Note: the PDK is modified. The flow below ran on IHP SG13G2 with a modified .lib file, in which the cells' delays, pin capacitances and power were randomly rescaled. The results are therefore not those of the original IHP SG13G2. The other PDK files (.lef, .gds, wire RC) are unchanged.

==> src/rtl/game_pkg.sv <==
// Shared game types: phase encodings, status codes, LFSR constants and phase-length helper.
// Latency: n/a (package only).
// Backpressure: n/a.
package game_pkg;

    typedef enum logic [2:0] {
        IDLE  = 3'd0,
        GREEN = 3'd1,
        RED   = 3'd2,
        WON   = 3'd3,
        LOST  = 3'd4
    } phase_t;

    localparam logic [3:0] STATUS_PLAYING = 4'd0;

    localparam int                LFSR_W    = 8;
    localparam logic [LFSR_W-1:0] LFSR_TAPS = 8'b1011_1000;

    function automatic logic [LFSR_W-1:0] lfsr_next(input logic [LFSR_W-1:0] v);
        return {v[LFSR_W-2:0], ^(v & LFSR_TAPS)};
    endfunction

    // Counter load value (length - 1) for the phase being entered.
    function automatic logic [4:0] phase_load(input logic [LFSR_W-1:0] v,
                                              input logic              to_green,
                                              input logic [4:0]        gmin,
                                              input logic [4:0]        rmin);
        if (to_green)
            return gmin + {2'b00, v[2:0]} - 5'd1;
        else
            return rmin + {3'b000, v[1:0]} - 5'd1;
    endfunction

endpackage

==> src/rtl/lfsr8.sv <==
// 8-bit Fibonacci LFSR that advances one position per step pulse.
// Latency: new value visible the cycle after step.
// Backpressure: none; holds its value while step is low.
module lfsr8 import game_pkg::*; #(
    parameter logic [LFSR_W-1:0] SEED = 8'hA5
) (
    input  logic              clk,
    input  logic              rst,
    input  logic              step,
    output logic [LFSR_W-1:0] value
);

    always_ff @(posedge clk or negedge rst) begin
        if (!rst)
            value <= SEED;
        else if (step)
            value <= lfsr_next(value);
    end

endmodule

==> src/rtl/game_referee.sv <==
// Round sequencer: random red/green phases, play enable, win/loss verdict; REFEREE_TIMEOUT_EN adds a round time limit.
// Latency: all outputs registered, one cycle after the causing input.
// Backpressure: none; tick is ignored outside GREEN/RED and start is ignored during play.
module game_referee import game_pkg::*; #(
    parameter logic [7:0] LFSR_SEED     = 8'hA5,
    parameter int         GREEN_MIN     = 4,
    parameter int         RED_MIN       = 2,
    parameter int         TIMEOUT_TICKS = 200
) (
    input  logic       clk,
    input  logic       rst,
    input  logic       tick,
    input  logic       start,
    input  logic [3:0] position,
    input  logic [3:0] max_steps,
    input  logic [3:0] status_code,
    output logic       red,
    output logic       win,
    output logic       lost,
    output logic       enable,
    output logic [2:0] phase
);

    localparam logic [4:0] GMIN = 5'(GREEN_MIN);
    localparam logic [4:0] RMIN = 5'(RED_MIN);

    phase_t      state;
    phase_t      nxt;
    logic [4:0]  cnt;
    logic [4:0]  cnt_nxt;
    logic        step;
    logic [7:0]  lfsr_val;
    logic        playing;
    logic        timeout_hit;

    assign playing = (state == GREEN) || (state == RED);

    lfsr8 #(.SEED(LFSR_SEED)) u_lfsr (
        .clk   (clk),
        .rst   (rst),
        .step  (step),
        .value (lfsr_val)
    );

`ifdef REFEREE_TIMEOUT_EN
    logic [8:0] round_cnt;

    always_ff @(posedge clk or negedge rst) begin
        if (!rst)
            round_cnt <= 9'd0;
        else if (!playing && start)
            round_cnt <= 9'd0;
        else if (playing && tick)
            round_cnt <= round_cnt + 9'd1;
    end

    // Fires on the tick that brings the round count up to the limit.
    assign timeout_hit = playing && tick && (round_cnt == 9'(TIMEOUT_TICKS - 1));
`else
    assign timeout_hit = (TIMEOUT_TICKS < 0);
`endif

    always_comb begin
        nxt     = state;
        cnt_nxt = cnt;
        step    = 1'b0;
        unique case (state)
            IDLE, WON, LOST: begin
                if (start) begin
                    nxt     = GREEN;
                    cnt_nxt = phase_load(lfsr_val, 1'b1, GMIN, RMIN);
                    step    = 1'b1;
                end
            end
            GREEN, RED: begin
                if (status_code != STATUS_PLAYING) begin
                    nxt = LOST;
                end else if ((position == max_steps) && (max_steps != 4'd0)) begin
                    nxt = WON;
                end else if (timeout_hit) begin
                    nxt = LOST;
                end else if (tick) begin
                    if (cnt == 5'd0) begin
                        nxt     = (state == GREEN) ? RED : GREEN;
                        cnt_nxt = phase_load(lfsr_val, state == RED, GMIN, RMIN);
                        step    = 1'b1;
                    end else begin
                        cnt_nxt = cnt - 5'd1;
                    end
                end
            end
            default: nxt = IDLE;
        endcase
    end

    // Outputs are decoded from the next state so they line up with the state register.
    always_ff @(posedge clk or negedge rst) begin
        if (!rst) begin
            state  <= IDLE;
            cnt    <= 5'd0;
            red    <= 1'b0;
            win    <= 1'b0;
            lost   <= 1'b0;
            enable <= 1'b0;
            phase  <= IDLE;
        end else begin
            state  <= nxt;
            cnt    <= cnt_nxt;
            red    <= (nxt == RED);
            win    <= (nxt == WON);
            lost   <= (nxt == LOST);
            enable <= (nxt == GREEN) || (nxt == RED);
            phase  <= nxt;
        end
    end

endmodule

==> config.mk <==
export PLATFORM = ihp-sg13g2
export DESIGN_NAME = game_referee
export DESIGN_NICKNAME = d
export VERILOG_FILES = /design/src/rtl/game_pkg.sv /design/src/rtl/lfsr8.sv /design/src/rtl/game_referee.sv
export SDC_FILE = /design/constraint.sdc
export NUM_CORES = 1
export LEC_CHECK = 0
export BUFFER_PORTS_ARGS = -buffer_cell sg13g2_buf_2
export CORE_MARGIN = 20
export CORE_UTILIZATION = 45
export DETAILED_ROUTE_END_ITERATION = 16
export GPL_ROUTABILITY_DRIVEN = 0
export LIB_FILES = /design/modified/sg13g2_stdcell_typ_1p20V_25C.lib
export PLACE_DENSITY = 0.67
export SYNTH_ARGS = -nofsm -noshare
export SYNTH_HDL_FRONTEND = slang
export SYNTH_SLANG_ARGS = --single-unit
==> constraint.sdc <==
create_clock -name clk -period 1.2 [get_ports clk]
set_input_delay 0.24 -clock clk [delete_from_list [all_inputs] [get_ports clk]]
set_output_delay 0.24 -clock clk [all_outputs]
set_load 0.05 [all_outputs]
==> ihp-sg13g2_excerpts/config.mk <==
# Some lines of ihp-sg13g2/config.mk
# The design's config.mk overrides what is set with ?=.
export DONT_USE_CELLS += \
sg13g2_lgcp_1 \
sg13g2_sighold \
sg13g2_slgcp_1 \
sg13g2_dfrbp_2
export IO_PLACER_V ?= Metal2
export IO_PLACER_H ?= Metal3
export MIN_ROUTING_LAYER    ?= Metal2
export MAX_ROUTING_LAYER    ?= Metal5
==> ihp-sg13g2_excerpts/tech.lef <==
# Some lines of ihp-sg13g2/lef/sg13g2_tech.lef
LAYER Metal1
  TYPE ROUTING ;
  DIRECTION HORIZONTAL ;
  PITCH 0.42 ;
  WIDTH 0.16 ;
END Metal1
LAYER Metal2
  TYPE ROUTING ;
  DIRECTION VERTICAL ;
  PITCH 0.48 ;
  WIDTH 0.20 ;
END Metal2
LAYER Metal3
  TYPE ROUTING ;
  DIRECTION HORIZONTAL ;
  PITCH 0.42 ;
  WIDTH 0.20 ;
END Metal3
LAYER Metal4
  TYPE ROUTING ;
  DIRECTION VERTICAL ;
  PITCH 0.48 ;
  WIDTH 0.20 ;
END Metal4
LAYER Metal5
  TYPE ROUTING ;
  DIRECTION HORIZONTAL ;
  PITCH 0.42 ;
  WIDTH 0.20 ;
END Metal5
# Some lines of ihp-sg13g2/lef/sg13g2_stdcell.lef
SITE CoreSite
  CLASS CORE ;
  SIZE 0.48 BY 3.78 ;
END CoreSite
==> ihp-sg13g2_excerpts/setRC.tcl <==
# Some lines of ihp-sg13g2/setRC.tcl
# kohm/um and pF/um, for estimates until the routed wires are extracted.
set_layer_rc -layer Metal2 -resistance 2.53519E-03 -capacitance 1.69121E-04
set_layer_rc -layer Metal3 -resistance 1.54329E-03 -capacitance 1.82832E-04
set_layer_rc -layer Metal4 -resistance 6.31424E-04 -capacitance 1.66454E-04
set_layer_rc -layer Metal5 -resistance 6.84051E-04 -capacitance 8.57431E-05
set_wire_rc -signal -resistance 2.07259E-03 -capacitance 1.73072E-04
set_wire_rc -clock -resistance 2.48603E-03 -capacitance 1.44812E-04
==> ihp-sg13g2_excerpts/modified/cells.lib <==
/* modified .lib (not the original values) */
/* An excerpt, not the whole library; the values are the modified ones that the flow read. Cells:
   for some kinds of gate, the type with the most total area after synthesis of the first run. It
   also covers part of the worst setup path after synthesis of the first run. Some of that path's
   arcs have their delay table, with only the index points near the path's slews and loads. Of an
   arc's conditions, only those that set its delay on the path are kept. Further tables are
   examples, with their first few index points only. Other cells, attributes and tables are omitted.
   */
/* /design/modified/sg13g2_stdcell_typ_1p20V_25C.lib (modified) */
library (sg13g2_stdcell_typ_1p20V_25C) {
  delay_model : table_lookup;
  capacitive_load_unit (1,pf);
  leakage_power_unit : "1pW";
  time_unit : "1ns";
  voltage_unit : "1V";
  nom_voltage : 1.2;
  power_lut_template (POWER_7x7ds1) {
    variable_1 : input_transition_time;
    variable_2 : total_output_net_capacitance;
  }
  lu_table_template (TIMING_DELAY_7x7ds1) {
    variable_1 : input_net_transition;
    variable_2 : total_output_net_capacitance;
  }
  power_lut_template (passive_POWER_7x1ds1) {
    variable_1 : input_transition_time;
  }
  cell (sg13g2_a21oi_1) {
    area : 9.072;
    cell_leakage_power : 122.49;
    pin (Y) {
      direction : "output";
      function : "!((A1*A2)+B1)";
      max_capacitance : 0.3;
    }
    pin (A1) {
      direction : "input";
      capacitance : 0.00313448;
    }
    pin (A2) {
      direction : "input";
      capacitance : 0.00317147;
    }
    pin (B1) {
      direction : "input";
      capacitance : 0.00299342;
    }
  }
  cell (sg13g2_a22oi_1) {
    area : 10.8486;
    pin (Y) {
      direction : "output";
      function : "!((A1*A2)+(B1*B2))";
      max_capacitance : 0.3;
      timing () {
        related_pin : "A2";
        timing_sense : negative_unate;
        timing_type : combinational;
        when : "(A1 * B1)";
        cell_rise (TIMING_DELAY_7x7ds1) {
          index_1 ("0.0186, 0.0966, 0.174");
          index_2 ("0.001, 0.0234");
          values ( \
            "0.0484992, 0.151814", \
            "0.0722354, 0.178501", \
            "0.0870943, 0.200903" \
          );
        }
      }
    }
    pin (A1) {
      direction : "input";
      capacitance : 0.00322775;
    }
    pin (A2) {
      direction : "input";
      capacitance : 0.00321952;
    }
    pin (B1) {
      direction : "input";
      capacitance : 0.00315938;
    }
    pin (B2) {
      direction : "input";
      capacitance : 0.00313601;
    }
  }
  cell (sg13g2_and2_1) {
    area : 9.072;
    cell_leakage_power : 154.123;
    pin (X) {
      direction : "output";
      function : "(A*B)";
      max_capacitance : 0.3;
      timing () {
        related_pin : "A";
        timing_sense : positive_unate;
        timing_type : combinational;
        cell_rise (TIMING_DELAY_7x7ds1) {
          index_1 ("0.0186, 0.0966, 0.174");
          index_2 ("0.001, 0.0234");
          values ( \
            "0.0404415, 0.0824", \
            "0.0600772, 0.102629", \
            "0.0729627, 0.116019" \
          );
        }
      }
    }
    pin (A) {
      direction : "input";
      capacitance : 0.00294937;
    }
    pin (B) {
      direction : "input";
      capacitance : 0.0029419;
    }
  }
  cell (sg13g2_buf_8) {
    area : 23.5872;
    cell_leakage_power : 741.178;
    pin (X) {
      direction : "output";
      function : "A";
      max_capacitance : 2.4;
      timing () {
        related_pin : "A";
        timing_sense : positive_unate;
        timing_type : combinational;
        cell_rise (TIMING_DELAY_7x7ds1) {
          index_1 ("0.0186, 0.0966, 0.174");
          index_2 ("0.001, 0.1872");
          values ( \
            "0.0385506, 0.0888106", \
            "0.0646382, 0.11571", \
            "0.0816104, 0.134037" \
          );
        }
      }
    }
    pin (A) {
      direction : "input";
      capacitance : 0.00830881;
    }
  }
  cell (sg13g2_dfrbpq_1) {
    area : 48.9888;
    cell_leakage_power : 786.195;
    pin (Q) {
      direction : "output";
      function : "IQ";
      max_capacitance : 0.3;
      timing () {
        related_pin : "CLK";
        timing_sense : non_unate;
        timing_type : rising_edge;
        cell_rise (TIMING_DELAY_7x7ds1) {
          index_1 ("0.0186, 0.0966");
          index_2 ("0.0648, 0.108");
          values ( \
            "0.22225, 0.301147", \
            "0.247266, 0.326216" \
          );
        }
      }
    }
    pin (CLK) {
      direction : "input";
      capacitance : 0.00279738;
      internal_power () {
        rise_power (passive_POWER_7x1ds1) {
          index_1 ("0.0186, 0.0966");
          values ( \
            "0.00950025, 0.00916803" \
          );
        }
      }
    }
    pin (D) {
      direction : "input";
      capacitance : 0.00143382;
    }
    pin (RESET_B) {
      direction : "input";
      capacitance : 0.00513753;
    }
    ff (IQ,IQN) {
      clear : "RESET_B'";
      clocked_on : "CLK";
      next_state : "D";
    }
  }
  cell (sg13g2_inv_1) {
    area : 5.4432;
    cell_leakage_power : 136.087;
    pin (Y) {
      direction : "output";
      function : "!(A)";
      max_capacitance : 0.3;
      timing () {
        related_pin : "A";
        timing_sense : negative_unate;
        timing_type : combinational;
        cell_rise (TIMING_DELAY_7x7ds1) {
          index_1 ("0.0186, 0.0966");
          index_2 ("0.001, 0.0234");
          values ( \
            "0.0222099, 0.0916887", \
            "0.0430201, 0.137569" \
          );
        }
      }
    }
    pin (A) {
      direction : "input";
      capacitance : 0.00324022;
    }
  }
  cell (sg13g2_mux2_1) {
    area : 18.144;
    cell_leakage_power : 302.997;
    pin (X) {
      direction : "output";
      function : "(!S*A0)+(S*A1)";
      max_capacitance : 0.3;
      internal_power () {
        related_pin : "S";
        rise_power (POWER_7x7ds1) {
          index_1 ("0.0186, 0.0966");
          index_2 ("0.001, 0.0234");
          values ( \
            "0.00989368, 0.0103085", \
            "0.00979412, 0.0101879" \
          );
        }
      }
    }
    pin (A0) {
      direction : "input";
      capacitance : 0.00305861;
    }
    pin (A1) {
      direction : "input";
      capacitance : 0.00317307;
    }
    pin (S) {
      direction : "input";
      capacitance : 0.00555534;
    }
  }
  cell (sg13g2_mux2_2) {
    area : 19.9584;
    pin (X) {
      direction : "output";
      function : "(!S*A0)+(S*A1)";
      max_capacitance : 0.6;
      timing () {
        related_pin : "S";
        timing_sense : negative_unate;
        timing_type : combinational;
        when : "(A0 * !A1)";
        cell_fall (TIMING_DELAY_7x7ds1) {
          index_1 ("0.0186, 0.0966, 0.174");
          index_2 ("0.001, 0.0468");
          values ( \
            "0.107173, 0.159831", \
            "0.129522, 0.182349", \
            "0.143798, 0.196495" \
          );
        }
      }
    }
    pin (A0) {
      direction : "input";
      capacitance : 0.00304929;
    }
    pin (A1) {
      direction : "input";
      capacitance : 0.0031628;
    }
    pin (S) {
      direction : "input";
      capacitance : 0.0055464;
    }
  }
  cell (sg13g2_nand2_1) {
    area : 7.2576;
    cell_leakage_power : 160.866;
    pin (Y) {
      direction : "output";
      function : "!(A*B)";
      max_capacitance : 0.3;
      timing () {
        related_pin : "B";
        timing_sense : negative_unate;
        timing_type : combinational;
        cell_fall (TIMING_DELAY_7x7ds1) {
          index_1 ("0.0966, 0.174");
          index_2 ("0.001, 0.0234");
          values ( \
            "0.0459647, 0.127096", \
            "0.0569578, 0.151196" \
          );
        }
      }
    }
    pin (A) {
      direction : "input";
      capacitance : 0.00430004;
    }
    pin (B) {
      direction : "input";
      capacitance : 0.0044374;
    }
  }
  cell (sg13g2_nor2_1) {
    area : 7.2576;
    cell_leakage_power : 101.167;
    pin (Y) {
      direction : "output";
      function : "!(A+B)";
      max_capacitance : 0.3;
    }
    pin (A) {
      direction : "input";
      capacitance : 0.00352719;
    }
    pin (B) {
      direction : "input";
      capacitance : 0.00338611;
    }
  }
  cell (sg13g2_nor2b_1) {
    area : 9.072;
    pin (Y) {
      direction : "output";
      function : "!(A+!B_N)";
      max_capacitance : 0.3;
      timing () {
        related_pin : "B_N";
        timing_sense : positive_unate;
        timing_type : combinational;
        cell_rise (TIMING_DELAY_7x7ds1) {
          index_1 ("0.0966, 0.174, 0.3294");
          index_2 ("0.001, 0.0234, 0.039");
          values ( \
            "0.102266, 0.229875, 0.317244", \
            "0.123179, 0.250964, 0.338301", \
            "0.15293, 0.281487, 0.369028" \
          );
        }
      }
    }
    pin (A) {
      direction : "input";
      capacitance : 0.00339124;
    }
    pin (B_N) {
      direction : "input";
      capacitance : 0.00262848;
    }
  }
  cell (sg13g2_o21ai_1) {
    area : 9.072;
    cell_leakage_power : 187.427;
    pin (Y) {
      direction : "output";
      function : "!((A1+A2)*B1)";
      max_capacitance : 0.3;
      timing () {
        related_pin : "A1";
        timing_sense : negative_unate;
        timing_type : combinational;
        cell_rise (TIMING_DELAY_7x7ds1) {
          index_1 ("0.0186, 0.0966, 0.174");
          index_2 ("0.001, 0.0234, 0.039");
          values ( \
            "0.0454522, 0.152066, 0.225069", \
            "0.0648368, 0.174102, 0.247297", \
            "0.0774411, 0.19296, 0.266423" \
          );
        }
      }
      internal_power () {
        related_pin : "B1";
        rise_power (POWER_7x7ds1) {
          index_1 ("0.0186, 0.0966, 0.174");
          index_2 ("0.001, 0.0234");
          values ( \
            "0.00267552, 0.00348686", \
            "0.00243322, 0.00311398", \
            "0.00266747, 0.00288545" \
          );
        }
      }
    }
    pin (A1) {
      direction : "input";
      capacitance : 0.00397843;
    }
    pin (A2) {
      direction : "input";
      capacitance : 0.00394191;
    }
    pin (B1) {
      direction : "input";
      capacitance : 0.00378736;
    }
  }
  cell (sg13g2_or2_2) {
    area : 10.8864;
    pin (X) {
      direction : "output";
      function : "(A+B)";
      max_capacitance : 0.6;
      timing () {
        related_pin : "A";
        timing_sense : positive_unate;
        timing_type : combinational;
        cell_rise (TIMING_DELAY_7x7ds1) {
          index_1 ("0.0186, 0.0966");
          index_2 ("0.001, 0.0468");
          values ( \
            "0.0446069, 0.0925853", \
            "0.0724417, 0.120935" \
          );
        }
      }
    }
    pin (A) {
      direction : "input";
      capacitance : 0.00307011;
    }
    pin (B) {
      direction : "input";
      capacitance : 0.00285454;
    }
  }
  cell (sg13g2_or4_2) {
    area : 16.3296;
    cell_leakage_power : 360.58;
    pin (X) {
      direction : "output";
      function : "(A+B+C+D)";
      max_capacitance : 0.6;
    }
    pin (A) {
      direction : "input";
      capacitance : 0.0032099;
    }
    pin (B) {
      direction : "input";
      capacitance : 0.00311891;
    }
    pin (C) {
      direction : "input";
      capacitance : 0.00307938;
    }
    pin (D) {
      direction : "input";
      capacitance : 0.00297257;
    }
  }
  cell (sg13g2_xnor2_1) {
    area : 14.5152;
    cell_leakage_power : 204.505;
    pin (Y) {
      direction : "output";
      function : "!(A^B)";
      max_capacitance : 0.3;
      timing () {
        related_pin : "A";
        timing_sense : non_unate;
        timing_type : combinational;
        cell_rise (TIMING_DELAY_7x7ds1) {
          index_1 ("0.0186, 0.0966");
          index_2 ("0.001, 0.0234, 0.039");
          values ( \
            "0.0435169, 0.149132, 0.221078", \
            "0.0655502, 0.174866, 0.247103" \
          );
        }
      }
    }
    pin (A) {
      direction : "input";
      capacitance : 0.00719589;
    }
    pin (B) {
      direction : "input";
      capacitance : 0.00651304;
    }
  }
}
# results with the modified .lib
* Yosys cells after proc, flatten, opt, wreduce, memory -nomap -nowiden
Index checks and enable logic that the tools add are counted.
** Word-level totals
- Input bits :: 16
- Register bits :: 20
- Output and inout bits :: 7
- Logic and storage cells :: 56
** Operators by class
- Muxes and demuxes :: 20
- $add $sub $neg :: 5
- Reduce and logical (&&, ||, !) cells :: 11
- Equality and inequality tests :: 13
** Operator list (number)
- two-way mux 5 bit :: 6
- two-way mux 3 bit :: 5
- == test 3 x 2 -> 1 bit, second input constant :: 4
- case mux 5 bit (2 select lines) :: 1
- inequality test 2 bit, second input constant :: 4
- nonzero test 4 bit :: 2
- parity 8 bit :: 1
- == test 3 x 1 -> 1 bit, second input constant :: 2
- == test 3 bit, second input constant :: 2
- case mux 3 bit (2 select lines) :: 1
- zero test 5 bit :: 1
- two-way mux 1 bit :: 5
- AND reduction 5 bit :: 1
- subtractor 4 x 1 -> 5 bit, second input constant :: 1
- subtractor 5 x 1 -> 5 bit, second input constant :: 1
- adder 3 x 3 -> 4 bit, first input constant :: 1
- == test 4 bit :: 1
- subtractor 3 x 1 -> 4 bit, second input constant :: 1
- adder 2 x 2 -> 3 bit, first input constant :: 1
- zero test 3 bit :: 1
- OR reduction 3 bit :: 1
- two-way mux 2 bit :: 1
- case mux 1 bit (2 select lines) :: 1
- nonzero test 2 bit :: 1
- other kinds (3) :: 3

* Depth between registers and ports, before layout
Gate-level depths: netlist of the first run.
- Word-level depth :: 9
- Mapped depth :: 8
- Gate-level depth less buffers :: 7

* Modules after synthesis
From an unflattened synthesis of the first run, not the netlist that was laid out.
** Second synthesis, totals
- Cell total of the unflattened synthesis :: 139
- Area, all modules :: 2175.3 um^2
** Modules (own cells, without submodules)
- game_referee :: area each 1563.9 um^2, times used 1, cells each 111
- lfsr8 :: area each 611.5 um^2, times used 1, cells each 28

* Least setup slack after synthesis of the first run
No wires, ideal clock.
- Path kind :: register -> register
- Start point :: register state[0]
- End point :: register cnt[2]
- Setup time :: 81 ps
- Period minus slack after synthesis :: 1080 ps
- Stages on the path, launching flop included :: 9
- Data required time :: 1119 ps
- Data arrival time :: 999 ps
- Slack :: 120 ps
- Buffers on the path :: 1
- Cell sequence :: dfrbpq_1 nor2b_1 nand2_1 mux2_1 a221oi_1 or2_2 buf_8 mux2_2 a22oi_1
** Between the ends
- Longest elaborated chain between the ends :: 7
- Elaborated cells between the ends (all ways) :: 19
- Classes of those cells :: eq/ne: 8; mux: 6; reduce/logical: 5
** RTL lines
- start, declared :: RTL line game_referee.sv:27 : phase_t state;
- start signal, assigned :: RTL line game_referee.sv:107 : state <= nxt;
- == test 3 x 2 -> 1 bit :: RTL line game_referee.sv:67, game_referee.sv:85
- two-way mux 5 bit :: RTL line game_pkg.sv:28 : if (to_green)
- two-way mux 5 bit :: RTL line game_referee.sv:83 : if (cnt == 5'd0) begin
- two-way mux 5 bit :: RTL line game_referee.sv:82 : end else if (tick) begin
- two-way mux 5 bit :: RTL line game_referee.sv:78 : end else if ((position == max_steps) && (max_steps != 4'd0)) begin
- two-way mux 5 bit :: RTL line game_referee.sv:76 : if (status_code != STATUS_PLAYING) begin
- case mux 5 bit (2 select lines) :: RTL line game_referee.sv:67 : unique case (state)
- end signal, assigned :: RTL line game_referee.sv:108 : cnt <= cnt_nxt;
- end, declared :: RTL line game_referee.sv:29 : logic [4:0] cnt;
Several ways; a longest one is shown, not always the timed one. The select of a mux whose other input is x is not followed.
A chain may end at the register's enable or synchronous reset.

* Worst setup path after layout of the first run
- Start point :: input status_code[0]
- End point :: register u_lfsr.value[0]
** Between the ends
- Longest elaborated chain between the ends :: 3
** RTL lines
- start, declared :: RTL line game_referee.sv:16 : input logic [3:0] status_code,
- nonzero test 4 bit :: RTL line game_referee.sv:76
- two-way mux 1 bit :: RTL line game_referee.sv:76
- case mux 1 bit (2 select lines) :: RTL line game_referee.sv:67
- end signal, assigned :: RTL line lfsr8.sv:17 : value <= lfsr_next(value);
- end, declared :: RTL line lfsr8.sv:10 : output logic [LFSR_W-1:0] value
Every way passes these cells.

* Use of the excerpt's cells after synthesis of the first run
** Cells by type
- dfrbpq_1 :: number 19, total area 930.8 um^2
- mux2_1 :: number 8, total area 145.2 um^2
- o21ai_1 :: number 12, total area 108.9 um^2
- a21oi_1 :: number 11, total area 99.8 um^2
- nand2_1 :: number 12, total area 87.1 um^2
- inv_1 :: number 15, total area 81.6 um^2
- nor2_1 :: number 11, total area 79.8 um^2
- a22oi_1 :: number 7, total area 75.9 um^2
- xnor2_1 :: number 4, total area 58.1 um^2
- mux2_2 :: number 2, total area 39.9 um^2
- and2_1 :: number 4, total area 36.3 um^2
- nor2b_1 :: number 3, total area 27.2 um^2
- buf_8 :: number 1, total area 23.6 um^2
- or4_2 :: number 1, total area 16.3 um^2
- or2_2 :: number 1, total area 10.9 um^2
- types not in the excerpt (16) :: number 33, total area 366.5 um^2
- total :: number 144, total area 2187.9 um^2

* Slew, load and delay along the worst setup path after synthesis of the first run
No wires, ideal clock.
** Launch
- Path kind :: register -> register
- Clock arrival at the launching flip-flop :: 0.0000 ns
** Arc by arc
- dfrbpq_1 :: pins CLK to Q, edge in and out rise to rise, input slew 0.0000 ns, fanout 7, load 0.0725 pF, arc delay 0.2303 ns
- nor2b_1 :: pins B_N to Y, edge in and out rise to rise, input slew 0.1979 ns, fanout 3, load 0.0110 pF, arc delay 0.1851 ns
- nand2_1 :: pins B to Y, edge in and out rise to fall, input slew 0.1234 ns, fanout 4, load 0.0130 pF, arc delay 0.0958 ns
- mux2_1 :: pins A0 to X, edge in and out fall to fall, input slew 0.0741 ns, fanout 2, load 0.0062 pF, arc delay 0.0919 ns
- a221oi_1 :: pins A2 to Y, edge in and out fall to rise, input slew 0.0307 ns, fanout 1, load 0.0031 pF, arc delay 0.1119 ns
- or2_2 :: pins A to X, edge in and out rise to rise, input slew 0.0871 ns, fanout 1, load 0.0084 pF, arc delay 0.0769 ns
- buf_8 :: pins A to X, edge in and out rise to rise, input slew 0.0236 ns, fanout 5, load 0.0207 pF, arc delay 0.0455 ns
- mux2_2 :: pins S to X, edge in and out rise to fall, input slew 0.0166 ns, fanout 1, load 0.0032 pF, arc delay 0.1091 ns
- a22oi_1 :: pins A2 to Y, edge in and out fall to rise, input slew 0.0250 ns, fanout 1, load 0.0014 pF, arc delay 0.0524 ns
** End of the path
- Data arrival time :: 0.9989 ns
- Data required time :: 1.1188 ns
- Slack :: 0.1200 ns

# results with the modified .lib
==> metrics.md, run 1 <==
| Metric | Value |
|---|---|
| Number of sinks on the clock net | `19` |
| Number of antenna violations at the first check in global routing | `0` |
| Master cell of the clock root buffer | `sg13g2_buf_2` |
| Reg-to-reg endpoint | `u_lfsr.value[5]` |
| Max-fanout violation count | `0` |
| Cell depth of the worst flop-to-flop path | `7` |
| Area post-placement | `2420 µm²` |
| CTS tree | `built` |
| Worst slew slack as a fraction of its limit | `90.1%` |
| Status | `finished, final reports clean` |
| Internal power | `1380 µW` |
| Register clock-pin slew on the reported worst setup and hold paths | `0.04 ns` |
| Worst endpoint required time | `1.25 ns` |
| Share of final-layout standard cells stronger than drive strength 1 | `20.1%` |
| H-tree lvl count | `2` |
| All-Layer GR Usage | `4.81%` |
| Iteration-0 DRC Markers | `57` |
| Total count of hold-check failures in the final report | `0` |
| Hold bufs inserted after CTS | `0` |
| Global-route wire length before repair | `6520 µm` |
| Shortest period the worst path allows | `1.07 ns` |
| Max Buffers Root-to-Sink | `2` |
| Flops & latches, synth | `19` |
| Number of max-slew violations in the final report | `0` |
| Post-synthesis cell type with the largest combined area | `sg13g2_dfrbpq_1` |
| Instance count of the mapped netlist | `144` |
| Arrival time of data at the critical path endpoint | `1.12 ns` |
| Number of gates on the worst path with buffers counted | `8` |
| Worst path max stage delay | `0.24 ns` |
| Effective utilization at floorplan | `49.3%` |
| DIE HEIGHT | `110 µm` |
| Max_cap viols | `0` |
| Synthesized net count | `160` |
| Combinational Power Share | `34.4%` |
| Power spent charging and discharging nets | `594 µW` |
| Register share of total power | `55.3%` |
| Endpoint kind of the worst setup timing path | `flip-flop` |
| Layout net count | `196` |
| Class of the tightest hold or removal check | `flip-flop to flip-flop` |
| Count of buffers inserted at the top-level ports | `22` |
| Skew-Pair Late Insertion Delay | `0.13 ns` |
| Vias after detailed routing | `1078` |
| Register-to-register setup slack | `0.15 ns` |
| CP top delay family | `simple AND/OR/NAND/NOR gates` |
| Crit Path Max Fanout | `8` |
| Total of warnings raised by yosys | `1` |
| Core Rows | `17` |
| Setup repair after global routing missed its margin | `false` |
| Post-Place Cells | `173` |
| Unique masters post-synth | `31` |
| Path type of the worst setup path | `primary input to flip-flop` |
| Aggregate negative setup slack | `0 ns` |
| Average vias per placed instance | `6.02` |
| Vias in the first global route | `1109` |
| Slew of the pin with the lowest slew margin | `0.247 ns` |
| CTS Buf Count | `5` |
| Number of top-level design ports | `23` |
| Worst hold path stage count | `2` |
| Detailed Routing Iterations Pass 1 | `4` |
| Crit path to | `u_lfsr.value[0]` |
| Most frequent standard cell in the layout excluding fill and tap cells | `sg13g2_buf_2` |
| Synthesized area divided by synthesized cell count | `15.2 µm²` |
| Critical R2R Launch | `lost` |
| Antenna fix cells | `0` |
| Post-route clock skew | `0.00812 ns` |
| Gr ovfl total | `0` |
| Pin count of the biggest net entering global routing | `9` |
| Portion of synthesized cell area occupied by the leading cell type | `42.5%` |
| Area grow syn2layout | `13.2%` |
| Number of well-tap cells placed | `0` |
| Slowest library cell on the worst path | `sg13g2_nor4_1` |
| Commonest non-fill, non-tap cells in the layout | `sg13g2_buf_2, sg13g2_dfrbpq_1, sg13g2_inv_1, sg13g2_o21ai_1, sg13g2_nand2_1` |
| Post-Route WL | `3950 µm` |
| Hold slack final | `0.196 ns` |
| Dpl hpwl | `3220 µm` |
| Worst Setup Start Kind | `primary input` |
| Switching power share of the total | `30.1%` |
| Pwr dens | `797 nW/µm²` |
| Proportion of power drawn by the clock network | `10.3%` |
| Count of antenna-violating nets left after detailed routing | `0` |
| Remaining DRCs | `0` |
| Die Wd | `110 µm` |
| Dominant cells by area after synthesis | `sg13g2_dfrbpq_1, sg13g2_mux2_1, sg13g2_o21ai_1, sg13g2_a21oi_1, sg13g2_nand2_1` |
| Setup violations, final | `0` |
| Leakage | `0.150 µW` |
| Synth Cell Area | `2190 µm²` |
| Number of standard cells in the final layout excluding fillers | `179` |
| Wire length per cell after detailed routing | `22.1 µm` |
| Buffering stage count on the worst path with inverters included | `2` |
| Fin crit share | `89.6%` |
| Highest clock rate | `930 MHz` |
| Design area | `2480 µm²` |
| Core area | `4440 µm²` |
| Critical path launch point | `status_code[0]` |
| Peak ir drop on the vdd network | `4960 µV` |
| Post-synthesis sequential area ratio | `42.5%` |
| Die Area | `12000 µm²` |
| Ordered cell list for the critical path | `buf_2 > nor4_1 > a221oi_1 > nor2_1 > a21oi_1 > buf_2 > nor2_1 > a21oi_1` |
==> timing repair <==
item	4_1_cts	5_1_grt
setup buffers	0	0
endpoints found under the setup margin	0	1
resized for setup	0	1
==> cells in the mapped netlist <==
cell,count
sg13g2_dfrbpq_1,19
sg13g2_inv_1,15
sg13g2_nand2_1,12
sg13g2_o21ai_1,12
sg13g2_a21oi_1,11
sg13g2_nor2_1,11
sg13g2_mux2_1,8
sg13g2_a22oi_1,7
sg13g2_nand2b_1,6
sg13g2_and2_1,4
sg13g2_xnor2_1,4
sg13g2_xor2_1,4
sg13g2_a221oi_1,3
sg13g2_nand3_1,3
sg13g2_nor2b_1,3
sg13g2_nor3_1,3
sg13g2_a21o_1,2
sg13g2_buf_1,2
sg13g2_mux2_2,2
sg13g2_nor4_1,2
sg13g2_and3_1,1
sg13g2_buf_2,1
sg13g2_buf_8,1
sg13g2_nand2_2,1
sg13g2_nand2b_2,1
sg13g2_nand3b_1,1
sg13g2_nand4_1,1
sg13g2_nor2_2,1
sg13g2_or2_2,1
sg13g2_or3_1,1
sg13g2_or4_2,1
==> state kept, by name (all words and copies together), names as in the netlist <==
| register | cells |
|---|---|
| red | 1 |
| state | 2 |
| enable | 1 |
| win | 1 |
| lost | 1 |
| cnt | 5 |
| u_lfsr.value | 8 |
==> kinds of logic after synthesis <==
logic type	Yosys count	share of synthesized area, %
flops	19	42.5
mux	10	8.46
buf+inv	19	5.89
compound gates	35	16.2
xor+xnor	8	5.31
simple gates	53	21.6
==> worst min-delay path, cell delays in order (launching register included) <==
cell and delay [ns]:
sg13g2_dfrbpq_1 0.12, sg13g2_nand2_1 0.03, sg13g2_o21ai_1 0.03
==> metal layers <==
metal	global-route usage (%)	vias up	routed length [µm]	share of wire [%]
Metal1	-	578	-	-
Metal2	12.3	473	2130	54
Metal3	7.56	27	1670	42
Metal4	0	0	148	3.7
Metal5	0	-	0	0
==> area by class of cell <==
cell class                 instances  area (µm²)
fill                             264        1970
multi-input combinational        106        1130
sequential                        19         931
timing repair buffer              33         281
inverter                          15        81.6
clock buffer                       5        45.4
clock inverter                     1        5.44
==> power groups by stage <==
stage	sequential [µW]	combinational [µW]	clock (µW)
after floorplan	1080	533	0
after global placement	1090	661	0
after detailed placement	1100	673	0
after CTS	1090	679	215
after global routing	1110	748	240
final	1090	679	203
==> through the flow <==
step | setup WS [ns] | utilization [%] | power (µW)
after CTS | 0.136 | 55.7 | 1990
after global placement | 0.0254 | 54.5 | 1750
after global routing | 0.0316 | 55.8 | 2100
after floorplan | 0.120 | - | 1620
final | 0.125 | 55.8 | 1970
after detailed placement | 0.0289 | 54.5 | 1770
==> worst min-delay path by stage <==
stage / to / startpoint
final: u_lfsr.value[6] / u_lfsr.value[6]
after global routing: u_lfsr.value[6] / u_lfsr.value[6]
after CTS: u_lfsr.value[6] / u_lfsr.value[6]
after detailed placement: u_lfsr.value[6] / u_lfsr.value[6]
after global placement: u_lfsr.value[6] / u_lfsr.value[6]
after floorplan: u_lfsr.value[6] / u_lfsr.value[6]
(Power assumes the default switching activity.)
==> run 2, diff against run 1 <==
Settings changed: BUFFER_PORTS_ARGS -buffer_cell sg13g2_buf_2 to default, DONT_BUFFER_PORTS from default to 1, PLACE_DENSITY 0.67 to default.
# results with the modified .lib
==> run 2 against run 1 <==
Effect of this change: setup slack lost 0.021 ns; combinational power shrank 5.7%; sequential power is essentially flat; clock power is essentially flat; fmax shrank 1.9%; sequential cell count is the same; register-to-register slack lost 0.05 ns; critical path type is now flip-flop to flip-flop; critical endpoint is now cnt[2].
==> metrics.md, run 2 (synthesized netlist as in run 1, its figures left out) <==
| Metric | Value |
|---|---|
| Post-route clock skew | `0.00462 ns` |
| Pin count of the biggest net entering global routing | `20` |
| Vias after detailed routing | `984` |
| Number of flip-flops under the largest register name | `8` |
| Global-route wire length before repair | `6140 µm` |
| Number of antenna violations at the first check in global routing | `0` |
| Max Buffers Root-to-Sink | `2` |
| Number of sinks on the clock net | `19` |
| Fin crit share | `91.3%` |
| Most frequent standard cell in the layout excluding fill and tap cells | `sg13g2_dfrbpq_1` |
| CP top delay family | `simple AND/OR/NAND/NOR gates` |
| Endpoint kind of the worst setup timing path | `flip-flop` |
| Power spent charging and discharging nets | `574 µW` |
| Shortest period the worst path allows | `1.10 ns` |
| Registers with the most flip-flops | `u_lfsr.value x8, cnt x5, state x2` |
| Highest clock rate | `913 MHz` |
| Area grow syn2layout | `3.23%` |
| Aggregate negative setup slack | `0 ns` |
| Path type of the worst setup path | `flip-flop to flip-flop` |
| Post-Place Cells | `149` |
| Worst slew slack as a fraction of its limit | `88.3%` |
| Antenna fix cells | `0` |
| Detailed Routing Iterations Pass 1 | `4` |
| Register share of total power | `56.5%` |
| Number of post-CTS setup repair buffers | `0` |
| Register clock-pin slew on the reported worst setup and hold paths | `0.04 ns` |
| Peak ir drop on the vdd network | `5220 µV` |
| Setup repair after global routing missed its margin | `false` |
| All-Layer GR Usage | `4.58%` |
| Class of the tightest hold or removal check | `primary input to asynchronous set/reset pin` |
| Number of well-tap cells placed | `0` |
| Iteration-0 DRC Markers | `42` |
| Commonest non-fill, non-tap cells in the layout | `sg13g2_dfrbpq_1, sg13g2_inv_1, sg13g2_o21ai_1, sg13g2_nand2_1` |
| Layout filler cell count | `269` |
| Master cell of the clock root buffer | `sg13g2_buf_2` |
| Core Rows | `17` |
| Slew of the pin with the lowest slew margin | `0.293 ns` |
| CTS tree | `built` |
| Area post-placement | `2210 µm²` |
| Resized cells post-CTS | `0` |
| Max-fanout violation count | `0` |
| Cell depth of the worst flop-to-flop path | `7` |
| Register-to-register setup slack | `0.10 ns` |
| Count of buffers inserted at the top-level ports | `0` |
| Worst Setup Start Kind | `flip-flop` |
| Worst path max stage delay | `0.19 ns` |
| Max_cap viols | `0` |
| Pwr dens | `857 nW/µm²` |
| Core area | `4440 µm²` |
| Crit Path Max Fanout | `7` |
| Share of final-layout standard cells stronger than drive strength 1 | `8.39%` |
| Layout net count | `172` |
| Worst endpoint required time | `1.24 ns` |
| Vias in the first global route | `1037` |
| Status | `finished, final reports clean` |
| Internal power | `1360 µW` |
| Dpl hpwl | `2960 µm` |
| Hold bufs inserted after CTS | `0` |
| Switching power share of the total | `29.7%` |
| Total count of hold-check failures in the final report | `0` |
| Ordered cell list for the critical path | `nor2b_1 > nand2_1 > mux2_1 > a221oi_1 > or2_2 > mux2_2 > a22oi_1` |
| Reg-to-reg endpoint | `cnt[2]` |
| Remaining DRCs | `0` |
| Count of antenna-violating nets left after detailed routing | `0` |
| Biggest register | `u_lfsr.value` |
| Average vias per placed instance | `6.35` |
| H-tree lvl count | `2` |
| Footprint of the multi-input gates | `1130 µm²` |
| Skew-Pair Late Insertion Delay | `0.12 ns` |
| Die Wd | `110 µm` |
| Leakage | `0.162 µW` |
| Gr ovfl total | `0` |
| DIE HEIGHT | `110 µm` |
| Total power | `1940 µW` |
| Critical R2R Launch | `state[0]` |
| Post-Route WL | `3640 µm` |
| Buffering stage count on the worst path with inverters included | `0` |
| Die Area | `12000 µm²` |
| Hold slack final | `0.178 ns` |
| Slowest library cell on the worst path | `sg13g2_nor2b_1` |
| Arrival time of data at the critical path endpoint | `1.14 ns` |
| CTS Buf Count | `5` |
| Reg area | `931 µm²` |
| Setup violations, final | `0` |
| Effective utilization at floorplan | `49.3%` |
| Number of max-slew violations in the final report | `0` |
| Wire length per cell after detailed routing | `23.5 µm` |
| Number of top-level design ports | `23` |
| Design area | `2260 µm²` |
| Number of standard cells in the final layout excluding fillers | `155` |
| Combinational Power Share | `33.0%` |
| Proportion of power drawn by the clock network | `10.4%` |
## run 2: cell types whose count changed in the layout (fill, tap and decap cells not counted)
cell / change
sg13g2_buf_2: -22
sg13g2_buf_1: -2
sg13g2_nor2b_1: +1
sg13g2_nor2b_2: -1
## run 2: stage by stage
step           worst slack [ns]  util [%]
2_1_floorplan             0.120         -
3_3_place_gp              0.127      49.7
3_5_place_dp              0.117      49.7
4_1_cts                   0.126      50.9
5_1_grt                  0.0406      50.9
6_report                  0.104      50.9
## run 2: area by class of cell
cell class | instances | share of cell area (%)
Clock buffer | 5 | 2.01
Clock inverter | 1 | 0.241
Inverter | 15 | 3.61
Multi-Input combinational cell | 106 | 50.0
Sequential cell | 19 | 41.2
Timing Repair Buffer | 9 | 2.97
## run 2: power by group through the flow
stage | clock network [µW] | logic, µW | registers, µW
4_1_cts | 211 | 645 | 1100
3_3_place_gp | 0 | 630 | 1100
5_1_grt | 235 | 707 | 1110
6_report | 202 | 640 | 1090
2_1_floorplan | 0 | 533 | 1080
3_5_place_dp | 0 | 642 | 1100
## run 2: metal layers
metal,GRT usage [%],routed length [µm],share of wire (%),vias up
Metal4,0,35,0.96,0
Metal5,0,0,0,-
Metal1,-,-,-,531
Metal3,7.24,1550,43,10
Metal2,11.7,2050,56,443
## run 2: worst max path at each step
stage                         startpoint              end  slack, ns  cells after the start
after global routing            state[0]           cnt[2]       0.04                      7
after floorplan                 state[0]           cnt[2]       0.12                      8
after global placement    status_code[0]           cnt[3]       0.13                      7
after detailed placement  status_code[0]  u_lfsr.value[5]       0.12                      7
final                           state[0]           cnt[2]       0.10                      7
after CTS                       state[0]           cnt[2]       0.13                      7
